===== config.mk =====
export PLATFORM = asap7
export DESIGN_NAME = base2_to_radix
export DESIGN_NICKNAME = d
export VERILOG_FILES = /design/src/rtl/base2_to_radix_pkg.sv /design/src/rtl/base2_to_radix_divmod.sv /design/src/rtl/base2_to_radix.sv
export SDC_FILE = /design/constraint.sdc
export NUM_CORES = 1
export LEC_CHECK = 0
export ABC_AREA = 1
export BUFFER_PORTS_ARGS = -buffer_cell BUFx2_ASAP7_75t_R
export CAP_MARGIN = 20
export CORE_ASPECT_RATIO = 0.9
export CORE_MARGIN = 1
export CORE_UTILIZATION = 30
export CORNER = BC
export DETAILED_ROUTE_END_ITERATION = 8
export PLACE_DENSITY = 0.52
export SLEW_MARGIN = 10
export SYNTH_ARGS = -nofsm -noshare
export SYNTH_HDL_FRONTEND = slang
export SYNTH_SLANG_ARGS = --single-unit

===== constraint.sdc =====
# times in ps, capacitances in fF
create_clock -name clk -period 1000 [get_ports clk]
set_input_delay 300 -clock clk [delete_from_list [all_inputs] [get_ports clk]]
set_output_delay 300 -clock clk [all_outputs]
set_load 1 [all_outputs]

===== src/rtl/base2_to_radix_pkg.sv =====
// Shared helpers and state encoding for the binary-to-radix converter family.
package base_conv_pkg;

  function automatic int unsigned clog2(input int unsigned v);
    int unsigned r;
    r = 0;
    while ((64'd1 << r) < 64'(v)) r++;
    return r;
  endfunction

  // Smallest n with radix^n >= 2^width.
  function automatic int unsigned ndigits_for(input int unsigned width, input int unsigned radix);
    longint unsigned p;
    int unsigned n;
    p = 1;
    n = 0;
    while (p < (64'd1 << width)) begin
      p = p * radix;
      n++;
    end
    return n;
  endfunction

  typedef enum logic [1:0] {
    ST_IDLE = 2'b00,
    ST_CONV = 2'b01,
    ST_DONE = 2'b10
  } state_t;

endpackage


===== src/rtl/base2_to_radix_divmod.sv =====
// Combinational divide/modulo by the constant RADIX, one quotient digit per use.
module radix_divmod
  import base_conv_pkg::*;
#(
  parameter int unsigned WIDTH = 16,
  parameter int unsigned RADIX = 3,
  localparam int unsigned DIGIT_W = clog2(RADIX)
) (
  input  logic [WIDTH-1:0]   q,
  output logic [WIDTH-1:0]   quo,
  output logic [DIGIT_W-1:0] rem
);

  // Widened so RADIX is representable even when WIDTH is narrower than the radix.
  localparam int unsigned XW = WIDTH + 5;
  localparam logic [XW-1:0] DIV = XW'(RADIX);

  always_comb begin
    quo = WIDTH'(XW'(q) / DIV);
    rem = DIGIT_W'(XW'(q) % DIV);
  end

endmodule


===== src/rtl/base2_to_radix.sv =====
// Iterative binary to base-RADIX converter, one digit per clock, LSD packed at the LSBs.
// BASE2_TO_RADIX_FIXED_LAT_EN: always run NDIGITS conversion cycles (constant latency).
module base2_to_radix
  import base_conv_pkg::*;
#(
  parameter int unsigned WIDTH = 16,
  parameter int unsigned RADIX = 3,
  localparam int unsigned DIGIT_W = clog2(RADIX),
  localparam int unsigned NDIGITS = ndigits_for(WIDTH, RADIX),
  localparam int unsigned CNT_W = clog2(NDIGITS + 1)
) (
  input  logic                         clk,
  input  logic                         rst_n,
  input  logic                         en,
  input  logic [WIDTH-1:0]             base2_no,
  output logic                         busy,
  output logic                         done,
  output logic [NDIGITS*DIGIT_W-1:0]   base_no,
  output logic [CNT_W-1:0]             ndigits
);

  localparam logic [CNT_W-1:0] IDX_LAST = CNT_W'(NDIGITS - 1);

  state_t             state, state_next;
  logic [WIDTH-1:0]   q, quo;
  logic [DIGIT_W-1:0] rem;
  logic [CNT_W-1:0]   idx, sig;
  logic               last_step;

  radix_divmod #(.WIDTH(WIDTH), .RADIX(RADIX)) u_divmod (
    .q   (q),
    .quo (quo),
    .rem (rem)
  );

  always_comb begin
`ifdef BASE2_TO_RADIX_FIXED_LAT_EN
    last_step = (idx == IDX_LAST);
`else
    last_step = (quo == '0) || (idx == IDX_LAST);
`endif
  end

  always_ff @(posedge clk or negedge rst_n) begin
    if (!rst_n) state <= ST_IDLE;
    else        state <= state_next;
  end

  always_comb begin
    state_next = state;
    case (state)
      ST_IDLE: if (en) state_next = ST_CONV;
      ST_CONV: if (last_step) state_next = ST_DONE;
      ST_DONE: state_next = ST_IDLE;
      default: state_next = ST_IDLE;
    endcase
  end

  always_comb begin
    busy = (state != ST_IDLE);
    done = (state == ST_DONE);
  end

  // sig tracks the highest non-zero digit so the count stays right under fixed latency.
  always_ff @(posedge clk or negedge rst_n) begin
    if (!rst_n) begin
      q       <= '0;
      idx     <= '0;
      sig     <= '0;
      base_no <= '0;
      ndigits <= '0;
    end else begin
      case (state)
        ST_IDLE: begin
          if (en) begin
            q       <= base2_no;
            base_no <= '0;
            idx     <= '0;
            sig     <= CNT_W'(1);
          end
        end
        ST_CONV: begin
          base_no[idx*DIGIT_W +: DIGIT_W] <= rem;
          q   <= quo;
          idx <= idx + 1'b1;
          if (q != '0) sig <= idx + 1'b1;
          if (last_step) ndigits <= (q != '0) ? idx + 1'b1 : sig;
        end
        default: ;
      endcase
    end
  end

endmodule


---- Yosys cells after proc, flatten, opt, wreduce, memory -nomap -nowiden ----
Index checks and enable logic that the tools add are counted.
word-level totals
  output and inout bits ................... 28
  register bits after elaboration ......... 52
operators by class
  eq/ne operators ......................... 5
  add/sub/neg operators ................... 2
  shifts and indexed selects .............. 2
  reductions and logical operators ........ 9
  divide/modulo/power cells ............... 2
  multiplexer cells ....................... 13
operators with widths
  kind                                                    count
  case mux 22 bit (2 select lines)                        1
  negation 5 -> 34 bit                                    1
  variable shift 2 x 34 -> 22 bit (first input constant)  1
  variable part select 2 x 34 -> 22 bit                   1
  case mux 16 bit (2 select lines)                        1
  bitwise mux 22 bit                                      1
  2-to-1 mux 22 bit                                       1
  divider 16 x 2 -> 21 bit (second input constant)        1
  modulo 16 x 2 -> 21 bit (second input constant)         1
  zero test 16 bit                                        1
  2-to-1 mux 16 bit                                       1
  case mux 4 bit (2 select lines)                         2
  nonzero test 16 bit                                     1
  2-to-1 mux 4 bit                                        3
  AND reduction 2 bit                                     3
  adder 4 x 1 -> 4 bit (second input constant)            1
  == test 4 bit (second input constant)                   1
  2-to-1 mux 2 bit                                        2
  != test 2 bit (second input constant)                   2
  case mux 2 bit (2 select lines)                         1
  nonzero test 2 bit                                      2
  == test 2 x 1 -> 1 bit (second input constant)          1
  == test 2 bit (second input constant)                   1
  zero test 2 bit                                         1
  logical OR 1 bit                                        1

---- Longest topological paths before layout ----
Gate-level depths: netlist of the first run.
  word-level depth ........................ 5
  mapped depth ............................ 40
  depth with buffers taken out ............ 40

---- Hierarchy ----
A second synthesis of the first run with hierarchy kept.
second synthesis, totals
  cells, all modules ...................... 484
  area, all modules ....................... 61.819 sq um
by module, submodules not included
  module          area an instance (sq um)  instances  cells an instance
  base2_to_radix  43.040                    1          303
  radix_divmod    18.779                    1          181

---- Worst setup path after synthesis of the first run ----
OpenSTA, ideal clock, no wires.
  path kind ............................... reg2reg
  start point ............................. register q[15]
  end point ............................... register ndigits[0]
  period minus slack after synthesis ...... 565.0 ps
  stages on the path, launching flop included .. 36
  path slack .............................. 435.0 ps
  arrival time ............................ 550.0 ps
  required time ........................... 985.0 ps
  cells stage by stage .................... DFFASRHQNx1 INVx2 NAND2x1 OAI21x1 NAND2x2 NAND2x2 INVx1 OAI21x1 XNOR2x2 NOR2x2 NOR2x2 NOR2x2 INVx2 NAND2x2 NOR2x2 INVx2 NAND2x2 NAND2x2 NAND2x2 AOI21x1 NOR2x2 NAND2x2 INVx3 NOR2x2 NOR2x2 NOR2x2 NAND2x1 NAND2x2 OAI21x1 NAND3x1 NAND2x1 NOR2x1 NOR2x1 AOI21x1 OAI21x1 NAND2x1
on the way
  word-level cells in the longest chain between the ends .. 4
  elaborated cells on any way between the ends .. 6
ends and longest elaborated chain
  what                           line                         source
  from (decl)                    base2_to_radix.sv:25         logic [WIDTH-1:0] q, quo;
  from (signal assigned)         base2_to_radix.sv:76         q <= base2_no;
  from (signal assigned)         base2_to_radix.sv:84         q <= quo;
  divider 16 x 2 -> 21 bit       base2_to_radix_divmod.sv:19  quo = WIDTH'(XW'(q) / DIV);
  zero test 16 bit               base2_to_radix.sv:40         last_step = (quo == '0) || (idx == IDX_LAST);
  logical OR 1 bit               base2_to_radix.sv:40
  AND reduction 2 bit (no line)  -
  to (signal assigned)           base2_to_radix.sv:87         if (last_step) ndigits <= (q != '0) ? idx + 1'b1 : sig;
  to (decl)                      base2_to_radix.sv:19         output logic [CNT_W-1:0] ndigits
Several ways; a longest one is shown, not always the timed one.
A chain may end at the register's enable or synchronous reset.

---- Final worst setup path of the first run ----
  start point ............................. register q[15]
  end point ............................... register ndigits[1]
Same word-level chain as after synthesis.

==> results of run 1 <==
-- cells in the final DEF (no fill, tap or decap), drive strengths merged --
| cell | instances |
|---|---|
| INV | 90 |
| NAND2 | 78 |
| OAI21 | 53 |
| DFFASRHQN | 52 |
| TIEHI | 52 |
| BUF | 51 |
| NOR2 | 51 |
| AOI21 | 25 |
| AND2 | 18 |
| AND3 | 14 |
| OR5 | 11 |
| AO221 | 11 |
| AO21 | 11 |
| NAND3 | 11 |
| AO32 | 6 |
| XOR2 | 4 |
| OR4 | 4 |
| OA21 | 2 |
| OR2 | 2 |
| AND5 | 2 |
| AO22 | 2 |
| OAI22 | 2 |
| CKINVDC | 2 |
| XNOR2 | 1 |
| AND4 | 1 |
| OA211 | 1 |
-- logic make-up after synthesis --
| logic type | count (synthesis) | synth area share (%) |
|---|---|---|
| other | 1 | 0.0732 |
| AOI/OAI and AO/OA | 113 | 22.2 |
| and+or+nand+nor | 192 | 34.8 |
| DFF | 52 | 33.0 |
| xor gates and xnor gates | 5 | 1.34 |
| buffers and inverters | 102 | 8.57 |
-- synth_stat cells --
| cell | n | share of area, % |
|---|---|---|
| NOR2x1 | 30 | 4.4 |
| AO21x2 | 1 | 0.17 |
| OA211x2 | 1 | 0.20 |
| DFFASRHQNx1 | 52 | 33 |
| NAND2x1 | 56 | 8.2 |
| OR2x2 | 2 | 0.29 |
| AO22x1 | 2 | 0.44 |
| AND4x1 | 1 | 0.17 |
| XNOR2x2 | 1 | 0.27 |
| AND5x1 | 2 | 0.39 |
| NAND3x1 | 9 | 2.4 |
| OAI21x1 | 53 | 10 |
| NAND3x2 | 2 | 0.98 |
| INVx1 | 73 | 5.3 |
| TIEHIx1 | 1 | 0.073 |
| OAI22x1 | 2 | 0.49 |
| OA21x2 | 2 | 0.34 |
| AND2x2 | 18 | 2.6 |
| XOR2x2 | 4 | 1.1 |
| OR5x1 | 11 | 2.1 |
| INVx2 | 13 | 1.3 |
| NAND2x2 | 22 | 5.4 |
| AO32x1 | 6 | 1.2 |
| AO21x1 | 10 | 1.5 |
| OR4x1 | 4 | 0.68 |
| BUFx2 | 13 | 1.6 |
| INVx3 | 3 | 0.37 |
| NOR2x2 | 21 | 5.1 |
| AND3x1 | 14 | 2.0 |
| AOI21x1 | 25 | 4.9 |
| AO221x1 | 11 | 2.7 |
-- per-layer routing --
| metal | track usage (%) | share of wire (%) | up-vias | routed length [um] |
|---|---|---|---|---|
| M4 | 1.63 | 5.9 | 38 | 71 |
| M6 | 0 | 0 | 0 | 0 |
| M3 | 11.4 | 49 | 138 | 587 |
| M1 | - | - | 1645 | - |
| M2 | 13.6 | 42 | 2398 | 506 |
| M5 | 1.49 | 3.0 | 0 | 36 |
| M7 | 0 | 0 | - | 0 |
-- how the worst min path moves through the flow --
stage	start	end	cells past startpoint
2_1_floorplan	sig[2]	sig[2]	2
3_3_place_gp	sig[2]	sig[2]	2
3_5_place_dp	ndigits[0]	ndigits[0]	3
4_1_cts	ndigits[3]	ndigits[3]	3
5_1_grt	sig[2]	sig[2]	2
6_report	ndigits[3]	ndigits[3]	3
-- state kept, by name, summed over array words and instances (netlist names) --
name / cells
idx: 4
ndigits: 4
q: 16
base_no: 22
sig: 4
state: 2
-- final cells by class --
class | instances | area, um2
Tap cell | 98 | 2.86
Multi-Input combinational cell | 310 | 34.9
Clock buffer | 5 | 0.510
Timing Repair Buffer | 46 | 3.35
Sequential cell | 52 | 19.7
Inverter | 89 | 4.17
Fill cell | 965 | 127
Clock inverter | 3 | 0.773
Tie cell | 52 | 2.27
-- through the flow --
| stage | instance area [um2] | hold slack, ps | setup WS, ps | cells | utilization [%] |
|---|---|---|---|---|---|
| CTS | 68.5 | 46.5 | 388 | 655 | 35.0 |
| global route | 68.5 | 48.2 | 360 | 655 | 35.0 |
| global placement | 67.2 | 45.6 | 399 | 647 | 34.4 |
| detailed placement | 67.2 | 45.5 | 392 | 647 | 34.4 |
| finish | 68.5 | 46.4 | 384 | 655 | 35.0 |
| floorplan | 62.0 | 44.7 | 435 | 516 | - |
-- critical path, delay by kind of cell (launching register included) --
family	cells	cell delay, ps
buffers and inverters	5	58
flip-flops	1	63
XOR/XNOR	1	33
AND/OR/NAND/NOR	23	338
AO/OA/AOI/OAI	6	98
==> metrics.md, run 1 <==
| Metric | Value |
|---|---|
| Outcome | finished clean |
| Synth unique cells | 31 |
| Fmax | 1.62 GHz |
| Pin count of the biggest net entering global routing | 53 |
| Worst setup path class | register to register |
| Arrival time at the worst endpoint | 650 ps |
| Setup Skew | 4.79 ps |
| Number of global-route vias before repair | 3,971 |
| Die Area | 260 um2 |
| Setup repair bufs after CTS | 0 |
| CTS root buffer | BUFx4 |
| CP required | 1034 ps |
| Slowest CP cell | DFFASRHQNx1 |
| CTS tree | done |
| Final ANT Viol Nets | 0 |
| Post-Syn Instances | 465 |
| H-tree depth | 2 |
| Sequential-to-total area share from yosys stat | 33.0% |
| Initial DRT Pass Iterations | 4 |
| Max-Cap Viols | 0 |
| Post-Syn Area | 59.7 um2 |
| Share of cells above drive strength 1 | 25.9% |
| Area growth from synthesis to layout | 14.7% |
| Ant diodes | 0 |
| Fin. Hold Viols | 0 |
| Die H | 15.4 um |
| Worst Setup EP | ndigits[1] |
| Synth warn | 1 |
| RSZ-0062 raised after global routing | no |
| R2R Path Start | q[15] |
| Initial Utilization | 30.5% |
| Worst-skew pair later-pin latency | 48 ps |
| Row count | 49 |
| Worst r2r dst | ndigits[1] |
| Die Wd | 16.9 um |
| R2R cell count | 35 |
| HPWL Detailed | 914 um |
| First-pass GRT wire length | 1.93 mm |
| Setup violators final | 0 |
| Total gr overflow | 0 |
| Sink Count | 52 |
| #FFs+latches synth | 52 |
| IO Pins | 47 |
| Worst hold path type | register to register |
| DRC | 0 |
| Via/cell ratio | 6.44 |
| Final net count | 575 |
| Vias | 4,219 |
| Setup crit start kind | register |
| Initial DRC Count | 113 |
| Core ar. | 196 um2 |
| R2r setup slk | 384 ps |
| Routed WL per cell | 1.83 um |
| Setup crit end kind | register |
| Slew HR | 43.6% |
| Gpl congestion | 0.543 |
| Post-CTS Hold Buffers | 0 |
| PostCTS Resize Cnt | 0 |
| WL final | 1.20 mm |
| Clock buffers created by TritonCTS | 5 |
| Post-route minimum period | 616 ps |
| Fin crit share | 61.6% |
| Syn_area_per_cell | 0.128 um2 |
| Max Buffers Root-to-Sink | 2 |
| Final setup TNS | 0 ps |
| PortBufs | 46 |
| CP Launch Point | q[15] |
| CP max stage delay | 63 ps |
| Worst-margin pin slew | 180 ps |
| Tot GR Track Use | 5.78% |
| Crit-path max FO | 5 |
| Max Slew Vio Count | 0 |
| CTS clk-pin slew, worst paths | 26 ps |
Power of run 1 is left out: the tool's default activity adds up to more than one toggle a clock period on the data nets, which glitch-free logic cannot reach.
==> inputs of run 2 (changes only) <==
--- a/config.mk
+++ b/config.mk
@@ -13,7 +13,7 @@
 export CORE_UTILIZATION = 30
 export CORNER = BC
 export DETAILED_ROUTE_END_ITERATION = 8
-export PLACE_DENSITY = 0.52
+export PLACE_DENSITY = 0.54
 export SLEW_MARGIN = 10
 export SYNTH_ARGS = -nofsm -noshare
 export SYNTH_HDL_FRONTEND = slang
==> constraint.sdc (replaced) <==
# times in ps, capacitances in fF
create_clock -name clk -period 518 [get_ports clk]
set_input_delay 155.4 -clock clk [delete_from_list [all_inputs] [get_ports clk]]
set_output_delay 155.4 -clock clk [all_outputs]
set_load 1 [all_outputs]
==> run 2 against run 1 <==
Against the previous run: the run now ends with setup timing unresolved; die area unchanged; sequential cell count did not move; register-to-register slack lost 430 ps; critical path depth up 2; clock skew fell by 1.5 ps; sequential share of layout area shrank 2.1 points; setup slack lost 430 ps; routed wire length is 2.5% higher.
==> metrics.md, run 2 (synthesis results as in run 1) <==
| Metric | Value |
|---|---|
| Max Slew Vio Count | 0 |
| Total gr overflow | 0 |
| Core ar. | 196 um2 |
| Gpl congestion | 0.548 |
| RSZ-0062 raised after global routing | yes |
| Setup crit start kind | register |
| Worst r2r dst | ndigits[0] |
| Die Wd | 16.9 um |
| Setup violators final | 29 |
| Setup crit end kind | register |
| Worst-skew pair later-pin latency | 46 ps |
| Arrival time at the worst endpoint | 600 ps |
| PortBufs | 46 |
| Final worst-path setup slack | -49.6 ps |
| Tot GR Track Use | 5.99% |
| IO Pins | 47 |
| Most frequent cells in the layout | INVx1, OAI21x1, DFFASRHQNx1, TIEHIx1, NAND2x1 |
| Post-CTS Hold Buffers | 0 |
| Max FFs per register | 22 |
| CP Launch Point | q[15] |
| HPWL Detailed | 940 um |
| CP required | 550 ps |
| Initial DRC Count | 95 |
| CP max stage delay | 46 ps |
| Fin. Hold Viols | 0 |
| Fill count | 981 |
| CTS root buffer | BUFx4 |
| Share of cells above drive strength 1 | 34.1% |
| Initial Utilization | 30.5% |
| Final net count | 625 |
| DRC | 0 |
| Row count | 49 |
| CTS tree | done |
| Die H | 15.4 um |
| CTS clk-pin slew, worst paths | 23 ps |
| R2R Path Start | q[15] |
| Via/cell ratio | 6.20 |
| Worst Hold Slack | 45.5 ps |
| Worst-margin pin slew | 178 ps |
| Slew HR | 44.3% |
| Die Area | 260 um2 |
| Routed WL per cell | 1.75 um |
| Fmax | 1.76 GHz |
| Final ANT Viol Nets | 0 |
| Outcome | finished with violations |
| Fin crit share | 110% |
| R2R cell count | 37 |
| H-tree depth | 2 |
| Failing checks | setup timing |
| Crit path top cell by count | NAND2x2 |
| Area growth from synthesis to layout | 23.6% |
| Pin count of the biggest net entering global routing | 53 |
| Sink Count | 52 |
| Post-route minimum period | 568 ps |
| R2r setup slk | -50 ps |
| Clock buffers created by TritonCTS | 5 |
| Max Buffers Root-to-Sink | 2 |
| Slowest CP cell | DFFASRHQNx1 |
| Commonest non-fill, non-tap cell in the layout | INVx1 |
| Register with the most flip-flops | base_no |
| Top flop regs | base_no x22, q x16 |
| Number of global-route vias before repair | 4,152 |
| Ant diodes | 0 |
| Worst setup path class | register to register |
| Vias | 4,372 |
| Initial DRT Pass Iterations | 4 |
| WL final | 1.23 mm |
| First-pass GRT wire length | 1.99 mm |
| Worst Setup EP | ndigits[0] |
| Max-Cap Viols | 0 |
| Setup Skew | 3.29 ps |
| Worst hold path type | register to register |
| Utilization after layout | 37.7% |
| Crit-path max FO | 5 |
run 2: cell types whose count changed in the layout (fill, tap and decap cells not counted), sizes merged:
cell and delta:
INV -1, NAND3 +1, BUF +51, CKINVDC -1
run 2: worst min-delay path by stage:
| stage | endpoint | slack, ps | cells after the start | startpoint |
|---|---|---|---|---|
| detailed placement | sig[2] | 46 | 2 | sig[2] |
| global route | sig[2] | 49 | 2 | sig[2] |
| floorplan | sig[2] | 45 | 2 | sig[2] |
| CTS | sig[2] | 46 | 2 | sig[2] |
| global placement | ndigits[2] | 46 | 3 | ndigits[2] |
| finish | ndigits[3] | 45 | 3 | ndigits[3] |
run 2: area by class of cell:
class | count | area, um2 | area share, %
tap | 98 | 2.86 | 3.87
clock buffer | 7 | 0.816 | 1.11
tie | 52 | 2.27 | 3.08
sequential | 52 | 19.7 | 26.7
multi-input combinational | 311 | 35.9 | 48.6
timing repair buffer | 95 | 7.76 | 10.5
clock inverter | 1 | 0.321 | 0.434
inverter | 89 | 4.23 | 5.72
run 2: critical path: cells and delay by family (launching register included):
kind | cells | cell delay (ps)
AOI/OAI and AO/OA | 8 | 126
and+or+nand+nor | 23 | 308
DFF | 1 | 46
buffers and inverters | 6 | 65
run 2: stage by stage:
stage	setup slack, ps	instance area (um2)	instances	TNS (ps)
after floorplan	-41.9	62.2	516	-1020
after global placement	-47.4	70.9	687	-1218
after detailed placement	-52.2	70.9	687	-1332
after CTS	-51.2	72.7	701	-1357
after global routing	-74.8	73.9	705	-1987
final	-49.6	73.9	705	-1299
run 2: what timing repair did:
action,CTS,global route
pin swaps,14,26
gates resized for setup,1,12
cloned,1,0
endpoints found under the setup margin,29,31
endpoints found under the hold margin,0,0
setup buffers,5,4
run 2: routing by layer:
| metal | routed length, um | part of all wire [%] | GRT usage, % | vias up |
|---|---|---|---|---|
| M5 | 42 | 3.4 | 1.81 | 0 |
| M2 | 496 | 40 | 13.8 | 2441 |
| M1 | - | - | - | 1745 |
| M6 | 0 | 0 | 0 | 0 |
| M3 | 628 | 51 | 12.2 | 148 |
| M7 | 0 | 0 | 0 | - |
| M4 | 64 | 5.2 | 1.29 | 38 |
Power of run 2 is left out for the same reason.
